==> src/rtl/inst_fetch_unit.sv <==
// Instruction fetch unit: PC, one-deep fetch register and next-PC selection.
// Redirects (exception, ERET, jump, branch) flush the fetch register to a NOP bubble.
module inst_fetch_unit #(
    parameter logic [31:0] RESET_PC   = 32'h0000_0000,
    parameter logic [31:0] EXC_VECTOR = 32'h0000_0008
) (
    input  logic        Clk,
    input  logic        Reset,
    input  logic        Stall,
    input  logic        Branch_Taken,
    input  logic [15:0] Branch_Offset,
    input  logic        Jump,
    input  logic [25:0] Jump_Target,
    input  logic        Exc_Req,
    input  logic        Eret,
    input  logic [31:0] EPC_In,
    input  logic [31:0] Inst_In,
    output logic [31:0] Addr,
    output logic [31:0] IR,
    output logic [31:0] IR_PC,
    output logic        IR_Valid,
    output logic [31:0] Exc_PC,
    output logic [31:0] Fetch_Count
);

    typedef enum logic [2:0] {
        SRC_SEQ,
        SRC_HOLD,
        SRC_BR,
        SRC_JMP,
        SRC_ERET,
        SRC_EXC
    } src_e;

    logic [31:0] pc;
    logic [31:0] ir;
    logic [31:0] ir_pc;
    logic        ir_valid;
    logic [31:0] fetch_count;

    src_e        src;
    logic [31:0] ir_pc_plus4;
    logic [31:0] br_disp;
    logic [31:0] br_target;
    logic [31:0] jmp_target;
    logic [31:0] eret_target;
    logic [31:0] redirect_pc;
    logic        redirect;
    logic        eret_ok;
    logic        jmp_ok;
    logic        br_ok;
    logic        unused_epc;

    // Control transfers belong to the instruction in IR, so a bubble cannot redirect.
    assign eret_ok = Eret & ir_valid;
    assign jmp_ok  = Jump & ir_valid;
    assign br_ok   = Branch_Taken & ir_valid;

    assign ir_pc_plus4 = ir_pc + 32'd4;
    assign br_disp     = {{14{Branch_Offset[15]}}, Branch_Offset, 2'b00};
    assign br_target   = ir_pc_plus4 + br_disp;
    assign jmp_target  = {ir_pc_plus4[31:28], Jump_Target, 2'b00};
    assign eret_target = {EPC_In[31:2], 2'b00};
    assign unused_epc  = ^EPC_In[1:0];

    always_comb begin
        src = SRC_SEQ;
        priority case (1'b1)
            Exc_Req: src = SRC_EXC;
            eret_ok: src = SRC_ERET;
            jmp_ok:  src = SRC_JMP;
            br_ok:   src = SRC_BR;
            Stall:   src = SRC_HOLD;
            default: src = SRC_SEQ;
        endcase
    end

    always_comb begin
        redirect    = 1'b1;
        redirect_pc = pc;
        unique case (src)
            SRC_EXC:  redirect_pc = EXC_VECTOR;
            SRC_ERET: redirect_pc = eret_target;
            SRC_JMP:  redirect_pc = jmp_target;
            SRC_BR:   redirect_pc = br_target;
            default:  redirect    = 1'b0;
        endcase
    end

    always_ff @(posedge Clk) begin
        if (Reset) begin
            pc          <= RESET_PC;
            ir          <= 32'h0;
            ir_pc       <= 32'h0;
            ir_valid    <= 1'b0;
            fetch_count <= 32'h0;
        end else if (redirect) begin
            pc       <= redirect_pc;
            ir       <= 32'h0;
            ir_valid <= 1'b0;
        end else if (src == SRC_SEQ) begin
            pc          <= pc + 32'd4;
            ir          <= Inst_In;
            ir_pc       <= pc;
            ir_valid    <= 1'b1;
            fetch_count <= fetch_count + 32'd1;
        end
    end

    assign Addr        = {pc[31:2], 2'b00};
    assign IR          = ir;
    assign IR_PC       = ir_pc;
    assign IR_Valid    = ir_valid;
    assign Exc_PC      = ir_valid ? ir_pc : pc;
    assign Fetch_Count = fetch_count;

endmodule

==> config.mk <==
export PLATFORM = ihp-sg13g2
export DESIGN_NAME = inst_fetch_unit
export DESIGN_NICKNAME = d
export VERILOG_FILES = /design/src/rtl/inst_fetch_unit.sv
export SDC_FILE = /design/constraint.sdc
export NUM_CORES = 1
export LEC_CHECK = 0
export ABC_AREA = 1
export BUFFER_PORTS_ARGS = -buffer_cell sg13g2_buf_2
export CORE_ASPECT_RATIO = 2
export CORE_MARGIN = 22
export CORE_UTILIZATION = 45
export CTS_CLUSTER_DIAMETER = 60
export DETAILED_ROUTE_END_ITERATION = 8
export PLACE_DENSITY = 0.73
export SETUP_SLACK_MARGIN = 0.2
export SLEW_MARGIN = 20
export SYNTH_ARGS = -nofsm -noshare
export SYNTH_HDL_FRONTEND = slang
export SYNTH_SLANG_ARGS = --single-unit
==> constraint.sdc <==
create_clock -name Clk -period 3.3 [get_ports Clk]
set_input_delay 0.33 -clock Clk [delete_from_list [all_inputs] [get_ports Clk]]
set_output_delay 0.33 -clock Clk [all_outputs]
set_load 0.005 [all_outputs]
==> results of run 1 <==
## flip-flops by register name, indices dropped and copies added, names as in the netlist
signal,flops
Fetch_Count,32
IR,32
IR_PC,32
pc,32
IR_Valid,1
## cells in the final DEF (no fill, tap or decap), drive strengths merged, types with 39 or more instances in the layout
master,n
buf,695
inv,157
nand2,140
tiehi,129
dfrbpq,129
nor2,128
o21ai,120
a21oi,98
nor2b,59
nor3,57
xnor2,39
a221oi,39
## stage by stage
stage / area, µm² / total power [W] / TNS [ns]
finish: 23200 / 0.00493 / -4.74
global route: 23200 / 0.00507 / -9.58
CTS: 21800 / 0.00484 / 0
detailed placement: 18900 / 0.00279 / -0.270
global placement: 18900 / 0.00278 / -0.00442
floorplan: 16200 / 0.00256 / 0
## power groups by stage
stage | registers [W] | logic (W) | clock network (W)
6_report | 0.00226 | 0.000575 | 0.00210
3_5_place_dp | 0.00227 | 0.000518 | 0
5_1_grt | 0.00226 | 0.000635 | 0.00218
4_1_cts | 0.00225 | 0.000533 | 0.00206
3_3_place_gp | 0.00227 | 0.000511 | 0
2_1_floorplan | 0.00226 | 0.000305 | 0
## area by class of cell
cell class	count	area share [%]
flip-flops and latches	129	27.3
clock inverters	1	0.0235
repair buffers	646	24.8
tie cells	131	4.10
clock buffers	49	6.49
inverters	156	4.05
multi-input cells	776	33.2
## worst max-delay path: cells and delay by family (launching register included)
kind	cells	cell delay, ns
buf+inv	33	1.97
simple gates	20	1.31
flops	1	0.22
## what timing repair did
item	4_1_cts	5_1_grt
endpoints found under the setup margin	11	30
setup buffers	172	67
endpoints found under the hold margin	0	0
resized for setup	33	178
pin swaps	10	50
## worst paths after layout
| kind | startpoint | end | slack (ns) | depth (start not counted) |
|---|---|---|---|---|
| setup reg to reg | IR_Valid$_SDFFE_PP0P_ | Fetch_Count[15]$_SDFFE_PP0P_ | -0.35 | 53 |
| hold reg to reg | IR[27]$_SDFFE_PP0P_ | IR[27]$_SDFFE_PP0P_ | 0.28 | 2 |
| hold / removal | Inst_In[26] | IR[26]$_SDFFE_PP0P_ | 0.16 | 3 |
| setup / recovery | IR_Valid$_SDFFE_PP0P_ | Fetch_Count[15]$_SDFFE_PP0P_ | -0.35 | 53 |
## layer usage
metal | part of all wire (%) | vias to the layer above
Metal5 | 0.031 | -
Metal4 | 11 | 4
Metal3 | 39 | 630
Metal2 | 50 | 5001
Metal1 | - | 5211
## cell families (layout without fill, tap and decap cells)
family	after synthesis	after routing
flip-flops	129	129
other	2	131
AO/OA/AOI/OAI	267	267
AND/OR/NAND/NOR	464	464
XOR/XNOR	45	45
buffers and inverters	245	852
==> flow_metrics.py, run 1 <==
metrics = {
    "logic_synthesis": {
        "synthCells": 1152,
        "yosysTopAreaCell": "dfrbpq_1",
        "yosysTopAreaCellShare_pct": 41.5,
        "synth_seq_cells": 129,
        "synth_comb_area_leader": "simple AND/OR/NAND/NOR gates",
        "yosys_warnings": 1,
        "synth.cell_area_mm2": 0.0152,
        "synth_xor_area_share_pct": 4.29,
        "yosysSeqAreaShare_pct": 41.5,
        "synth-main-ff-cell": "dfrbpq_1",
        "synth.distinct_cells": 30,
        "yosys-top-cells-count": "inv_1 (142), dfrbpq_1 (129), o21ai_1 (120), nand2_1 (114), nor2_1 (114)",
        "synthMuxAreaShare_pct": 0,
        "synth-simple-area-share_pct": 26.3,
        "synth_most_common_cell": "inv_1",
        "synth_top_cells_by_area": "dfrbpq_1 (41%), o21ai_1 (7.1%), a21oi_1 (5.8%), nand2_1 (5.4%), nor2_1 (5.4%)",
        "synth-compound-area-share_pct": 17.5,
        "syn_avg_cell_area_um2": 13.2,
    },
    "die": {
        "die_height_um": 304,
        "coreArea_mm2": 0.0333,
        "rows": 68,
        "initial_utilization_pct": 45.7,
        "die_w_um": 174,
        "ios": 274,
        "taps": 0,
        "dieArea_mm2": 0.0530,
    },
    "critical_path": {
        "crit_path_end_kind": "flip-flop",
        "cp_slowest_cell": "dfrbpq_2",
        "startpoint_type": "flip-flop",
        "cpMostUsedCell": "nand2_2",
        "critical-path-max-stage-delay_ns": 0.22,
        "criticalPathCategory": "reg -> reg",
        "crit_path_max_fanout": 5,
        "critPathRequiredTime_ns": 3.53,
        "crit_arrival_ns": 3.88,
    },
    "route": {
        "num_vias": 10846,
        "wl_metal3_um": 21000,
        "wl_per_cell_um": 28.7,
        "ant_nets": 0,
        "wl_metal4_um": 5970,
        "drt_iter0_markers": 922,
        "drc": 0,
        "drt_wl_total_um": 54200,
        "via_per_inst": 5.74,
        "drt-pass1-iter-count": 5,
        "metal2_length_um": 27200,
    },
    "clock_network": {
        "cts_buffers": 49,
        "tritoncts": "built",
        "cts.path.max_buffers": 3,
        "cts_root_buf": "buf_8",
        "cts.reportedPaths.clkPinSlew_ns": 0.03,
        "hold_buffers": 0,
        "h-tree-depth": 5,
        "cts.sink_count": 129,
        "insertion_delay_ns": 0.38,
    },
    "timing": {
        "fin_skew_ns": 0.0168,
        "max_freq_mhz": 274,
        "setup_slack_ns": -0.351,
        "hold_viol": 0,
        "hold-worst-slack_ns": 0.165,
        "worst_pin_slew_ns": 0.447,
        "slew_viol_final": 0,
        "slew_headroom_pct": 82.2,
        "rsz0062_at_grt": "yes",
        "drv_fanout": 1,
        "period_share_pct": 111,
        "setup_violations": 22,
        "period_needed_ns": 3.65,
    },
    "pwr": {
        "p_leak_nw": 802,
        "pwr-share-clk_pct": 42.5,
        "swShare_pct": 21.0,
        "seqPwrFrac_pct": 45.8,
        "power.density_mw_per_mm2": 213,
        "power_switching_w": 0.00103,
        "power.internal_w": 0.00389,
        "ir_drop_v": 0.00978,
        "p_comb_share_pct": 11.7,
    },
    "run": {
        "cap_violations": 0,
    },
    "placement": {
        "pre_cts_slack_ns": -0.141,
        "gp_congestion": 0.584,
        "numPortBuffers": 269,
        "dp.cells": 1599,
        "dp_hpwl_um": 34000,
    },
    "global_routing": {
        "grt_max_degree": 17,
        "grt_use_metal3_pct": 16.8,
        "groute.usage.overall_pct": 12.2,
        "grtUsagemetal2_pct": 32.9,
        "antenna_found_initial": 1,
        "metal4_usage_pct": 0.961,
        "globalRoute.busiestLayer": "Metal2",
        "grt-ovfl-total": 0,
        "grt_pass1_vias": 9675,
        "grt_first_pass_wirelength_um": 71400,
    },
    "layout": {
        "final_net_count": 2002,
        "seq_area_mm2": 0.00633,
        "drive_gt1_share_pct": 30.2,
        "layoutNonFillerInstCount": 1888,
        "fin_util_pct": 69.6,
        "antenna_cells": 0,
        "fillers": 1634,
        "multi_input_area_mm2": 0.00770,
        "area_growth_pct": 52.1,
    },
    "run_status": {
        "violations": "fanout limit, setup timing",
        "outcome": "complete, but fails checks",
    },
    "worst_hold_path": {
        "hold_path_class": "in -> reg",
    },
}
Power figures use the tool's default switching activity.
==> run 2: changes to the inputs <==
- PLACE_DENSITY: 0.73 -> 0.76
==> run 2 against run 1 <==
  * The run still ends with fanout limit, setup timing unresolved
  * Die area is the same
  * Sequential share of layout area grew 0.13 points
  * Maximum frequency down 1.2%
  * Clock power about the same
  * Via count rose by 0.25%
  * Sequential cell count is the same
==> flow_metrics.py, run 2 (synthesized netlist as in run 1, its figures left out) <==
metrics = {
    "run_status": {
        "outcome": "complete, but fails checks",
        "violations": "fanout limit, setup timing",
    },
    "route": {
        "wl_per_cell_um": 27.4,
        "wl_metal3_um": 20400,
        "num_vias": 10873,
        "drt-pass1-iter-count": 5,
        "via_per_inst": 5.64,
        "wl_metal4_um": 5540,
        "drt_iter0_markers": 798,
        "drt_wl_total_um": 52700,
        "drc": 0,
        "ant_nets": 0,
        "metal2_length_um": 26700,
    },
    "layout": {
        "final_net_count": 2042,
        "seq_area_mm2": 0.00633,
        "fillers": 1693,
        "antenna_cells": 0,
        "layout_commonest_cell": "buf_1",
        "final_cell_mix": "buf_1 (355), buf_2 (325), inv_1 (131), tiehi (129), dfrbpq_1 (124)",
        "area_growth_pct": 51.5,
        "drive_gt1_share_pct": 28.4,
        "multi_input_area_mm2": 0.00769,
    },
    "pwr": {
        "power.density_mw_per_mm2": 213,
        "report.power.total_w": 0.00492,
        "ir_drop_v": 0.00669,
        "p_leak_nw": 790,
    },
    "global_routing": {
        "grt-ovfl-total": 0,
        "grt_pass1_vias": 9742,
        "groute.usage.overall_pct": 12.0,
        "grt_max_degree": 17,
        "antenna_found_initial": 0,
        "grt_first_pass_wirelength_um": 70800,
    },
    "critical_path": {
        "criticalPathCategory": "reg -> reg",
        "critical-path-max-stage-delay_ns": 0.22,
        "startpoint_type": "flip-flop",
        "crit_path_end_kind": "flip-flop",
        "crit_path_max_fanout": 5,
        "crit_arrival_ns": 3.92,
        "cp_slowest_cell": "dfrbpq_2",
        "cpMostUsedCell": "nand2_2",
        "critPathRequiredTime_ns": 3.53,
        "cp_num_buf_inv": 20,
        "critPathTopFamily": "simple AND/OR/NAND/NOR gates",
    },
    "timing": {
        "period_share_pct": 112,
        "slew_viol_final": 0,
        "slew_headroom_pct": 83.1,
        "fin_skew_ns": 0.0122,
        "setup_violations": 23,
        "period_needed_ns": 3.69,
        "drv_fanout": 1,
        "setup_slack_ns": -0.394,
        "max_freq_mhz": 271,
        "rsz0062_at_grt": "yes",
        "worst_pin_slew_ns": 0.424,
        "hold-worst-slack_ns": 0.152,
        "hold_viol": 0,
    },
    "worst_hold_path": {
        "hold_path_class": "in -> reg",
    },
    "clock_network": {
        "cts.path.max_buffers": 3,
        "cts.sink_count": 129,
        "hold_buffers": 0,
        "cts_buffers": 49,
        "insertion_delay_ns": 0.38,
        "cts.reportedPaths.clkPinSlew_ns": 0.03,
        "h-tree-depth": 5,
        "cts_root_buf": "buf_8",
        "tritoncts": "built",
    },
    "die": {
        "die_height_um": 304,
        "rows": 68,
        "ios": 274,
        "dieArea_mm2": 0.0530,
        "die_w_um": 174,
        "initial_utilization_pct": 45.7,
        "taps": 0,
        "coreArea_mm2": 0.0333,
    },
    "run": {
        "cap_violations": 0,
    },
    "placement": {
        "dp_hpwl_um": 33800,
        "numPortBuffers": 269,
        "gp_congestion": 0.579,
    },
}
## run 2: power breakdown
| part | switching [W] | internal (W) |
|---|---|---|
| registers | 0.0000426 | 0.00221 |
| clock network | 0.000637 | 0.00144 |
| logic | 0.000335 | 0.000253 |
## run 2: per-layer routing
layer   share of wire, %  up-vias  track usage, %
Metal1                 -     5301               -
Metal2                51     4978            32.3
Metal3                39      578            16.3
Metal4                11       16            1.47
Metal5              0.18        -               0
## run 2: area by class of cell
cell class / instances / area share [%]
sequential: 129 / 27.4
multi-input combinational: 776 / 33.3
inverter: 156 / 4.01
tie: 131 / 4.12
clock buffer: 49 / 6.52
timing repair buffer: 686 / 24.6
clock inverter: 1 / 0.0236
## run 2: worst register-to-register path, delay by kind of cell, from the launching register on
family / cells / stage delay [ns]
flip-flops: 1 / 0.22
buffers and inverters: 20 / 1.06
AND/OR/NAND/NOR: 31 / 2.25
## run 2: path summary, 6_finish.rpt
check	startpoint	to	slack, ns	depth (start not counted)
max	IR_Valid$_SDFFE_PP0P_	Fetch_Count[26]$_SDFFE_PP0P_	-0.39	51
min	Reset	Fetch_Count[9]$_SDFFE_PP0P_	0.15	2
max reg2reg	IR_Valid$_SDFFE_PP0P_	Fetch_Count[26]$_SDFFE_PP0P_	-0.39	51
min reg2reg	IR[19]$_SDFFE_PP0P_	IR[19]$_SDFFE_PP0P_	0.28	2
## run 2: what timing repair did
item	CTS	global route
gates resized for setup	32	138
pin swaps	14	41
setup buffers	192	91
endpoints found under the setup margin	10	30
## run 2: stage by stage
step                setup slack [ns]  setup TNS (ns)  instance area [µm²]  cells  util (%)
detailed placement           -0.0800          -0.228                18900   1595      56.7
global placement              0.0270               0                18900   1595      56.7
finish                        -0.394           -6.33                23100   1928      69.3
global route                  -0.595          -11.40                23100   1928      69.3
CTS                            0.193               0                21900   1837      65.8
floorplan                     0.0637               0                16200   1281         -
==> run 3: changes to the inputs <==
- CORE_ASPECT_RATIO: 2 -> 1.25
==> run 3 against run 2 <==
  * The flow still finishes with violations (fanout limit, setup timing)
  * Non-clock buffer count grew 39
  * Clock power grew 2%
  * Sequential share of layout area down 0.38 points
  * Hold slack lost 0.025 ns
==> flow_metrics.py, run 3 (synthesized netlist as in run 1, its figures left out) <==
metrics = {
    "die": {
        "ios": 274,
        "die_w_um": 209,
        "coreArea_mm2": 0.0335,
        "taps": 0,
        "rows": 54,
        "initial_utilization_pct": 45.5,
        "dieArea_mm2": 0.0521,
        "die_height_um": 250,
    },
    "clock_network": {
        "h-tree-depth": 5,
        "cts.reportedPaths.clkPinSlew_ns": 0.03,
        "cts_root_buf": "buf_8",
        "cts_buffers": 49,
        "hold_buffers": 0,
        "cts.path.max_buffers": 3,
        "tritoncts": "built",
        "cts.sink_count": 129,
        "insertion_delay_ns": 0.38,
    },
    "timing": {
        "period_share_pct": 111,
        "slew_headroom_pct": 80.7,
        "fin_skew_ns": 0.0206,
        "hold-worst-slack_ns": 0.128,
        "setup_slack_ns": -0.370,
        "max_freq_mhz": 272,
        "period_needed_ns": 3.67,
        "worst_pin_slew_ns": 0.485,
        "rsz0062_at_grt": "yes",
        "hold_viol": 0,
        "slew_viol_final": 0,
        "drv_fanout": 1,
        "setup_violations": 19,
    },
    "run_status": {
        "outcome": "complete, but fails checks",
        "violations": "fanout limit, setup timing",
    },
    "pwr": {
        "ir_drop_v": 0.00744,
        "p_leak_nw": 808,
        "report.power.total_w": 0.00502,
        "seqPwrFrac_pct": 44.9,
        "swShare_pct": 21.9,
        "p_comb_share_pct": 12.8,
        "power.internal_w": 0.00392,
        "power.density_mw_per_mm2": 215,
        "pwr-share-clk_pct": 42.3,
        "power_switching_w": 0.00110,
    },
    "route": {
        "wl_metal4_um": 8410,
        "wl_per_cell_um": 29.1,
        "metal2_length_um": 27800,
        "num_vias": 11615,
        "ant_nets": 0,
        "drt_iter0_markers": 1101,
        "drt-pass1-iter-count": 5,
        "wl_metal3_um": 20900,
        "drt_wl_total_um": 57200,
        "via_per_inst": 5.90,
        "drc": 0,
    },
    "critical_path": {
        "cp_slowest_cell": "dfrbpq_2",
        "cpMostUsedCell": "buf_1",
        "path_depth": 43,
        "crit_path_end_kind": "flip-flop",
        "crit_arrival_ns": 3.90,
        "crit_path_max_fanout": 5,
        "cp_num_buf_inv": 36,
        "criticalPathCategory": "reg -> reg",
        "critPathTopFamily": "buffers and inverters",
        "critical-path-max-stage-delay_ns": 0.20,
        "startpoint_type": "flip-flop",
        "rr_worst_depth": 43,
        "critPathRequiredTime_ns": 3.53,
    },
    "layout": {
        "area_growth_pct": 53.6,
        "drive_gt1_share_pct": 28.3,
        "final_cell_mix": "buf_1 (377), buf_2 (337), inv_1 (132), tiehi (129), dfrbpq_1 (123)",
        "layout_commonest_cell": "buf_1",
        "final_net_count": 2081,
        "layoutNonFillerInstCount": 1967,
        "antenna_cells": 0,
    },
    "placement": {
        "dp.cells": 1592,
        "gp_congestion": 0.547,
        "dp_hpwl_um": 33400,
        "numPortBuffers": 269,
    },
    "run": {
        "cap_violations": 0,
    },
    "global_routing": {
        "antenna_found_initial": 0,
        "grt_first_pass_wirelength_um": 74400,
        "grt_pass1_vias": 10148,
        "grt-ovfl-total": 0,
        "grt_max_degree": 17,
        "groute.usage.overall_pct": 12.8,
    },
    "worst_hold_path": {
        "hold_path_class": "in -> reg",
        "hold_depth": 2,
    },
}
==> run 3: cell types whose count changed in the layout (fill, tap and decap cells not counted), moves of 2 or more <==
cell / change
nor3_1: +7
a21oi_2: +2
a21oi_1: -2
buf_1: +22
inv_4: -2
buf_2: +12
nor3_2: -7
nor2_2: -5
buf_8: +5
nor2_1: +5
==> run 3: what timing repair did <==
action | 4_1_cts | 5_1_grt
endpoints found under the setup margin | 10 | 26
gates cloned | 0 | 0
pin swaps | 17 | 49
gates resized for setup | 27 | 153
setup buffers | 208 | 117
==> run 3: final cells by class <==
| class | count | area [µm²] |
|---|---|---|
| Sequential cell | 129 | 6330 |
| Clock inverter | 1 | 5.44 |
| Inverter | 156 | 916 |
| Clock buffer | 49 | 1500 |
| Fill cell | 1597 | 10100 |
| Multi-Input combinational cell | 776 | 7640 |
| Timing Repair Buffer | 725 | 6050 |
| Tie cell | 131 | 951 |
==> run 3: per-stage QoR <==
step	area [µm²]	setup WS, ns	utilization, %	TNS [ns]
after floorplan	16200	0.0637	-	0
after CTS	22000	0.183	65.6	0
after detailed placement	18900	-0.0474	56.3	-0.0526
after global routing	23400	-0.644	69.8	-8.24
after global placement	18900	0.0507	56.3	0
final	23400	-0.370	69.8	-4.55
==> run 3: routing by layer <==
layer | track usage (%) | share of wire (%) | vias to the layer above
Metal1 | - | - | 5371
Metal2 | 33.0 | 49 | 5266
Metal3 | 17.2 | 36 | 949
Metal4 | 3.22 | 15 | 29
Metal5 | 0 | 0.22 | -
==> run 3: worst paths after layout <==
| path | startpoint | slack (ns) | to |
|---|---|---|---|
| hold reg to reg | IR[13]$_SDFFE_PP0P_ | 0.29 | IR[13]$_SDFFE_PP0P_ |
| hold / removal | Reset | 0.13 | Fetch_Count[23]$_SDFFE_PP0P_ |
| setup reg to reg | IR_PC[3]$_SDFFE_PP0P_ | -0.37 | pc[4]$_SDFFE_PP0P_ |
| setup / recovery | IR_PC[3]$_SDFFE_PP0P_ | -0.37 | pc[4]$_SDFFE_PP0P_ |
==> run 3: power groups by stage <==
| stage | clock (W) | sequential, W | combinational (W) |
|---|---|---|---|
| finish | 0.00212 | 0.00226 | 0.000642 |
| detailed placement | 0 | 0.00227 | 0.000510 |
| global placement | 0 | 0.00226 | 0.000501 |
| global route | 0.00220 | 0.00226 | 0.000701 |
| floorplan | 0 | 0.00226 | 0.000305 |
| CTS | 0.00204 | 0.00225 | 0.000531 |
==> run 3: worst register-to-register path, delay by kind of cell, from the launching register on <==
kind / cells / stage delay [ns]
flip-flops: 1 / 0.20
AO/OA/AOI/OAI: 1 / 0.08
AND/OR/NAND/NOR: 6 / 0.42
buffers and inverters: 36 / 2.79
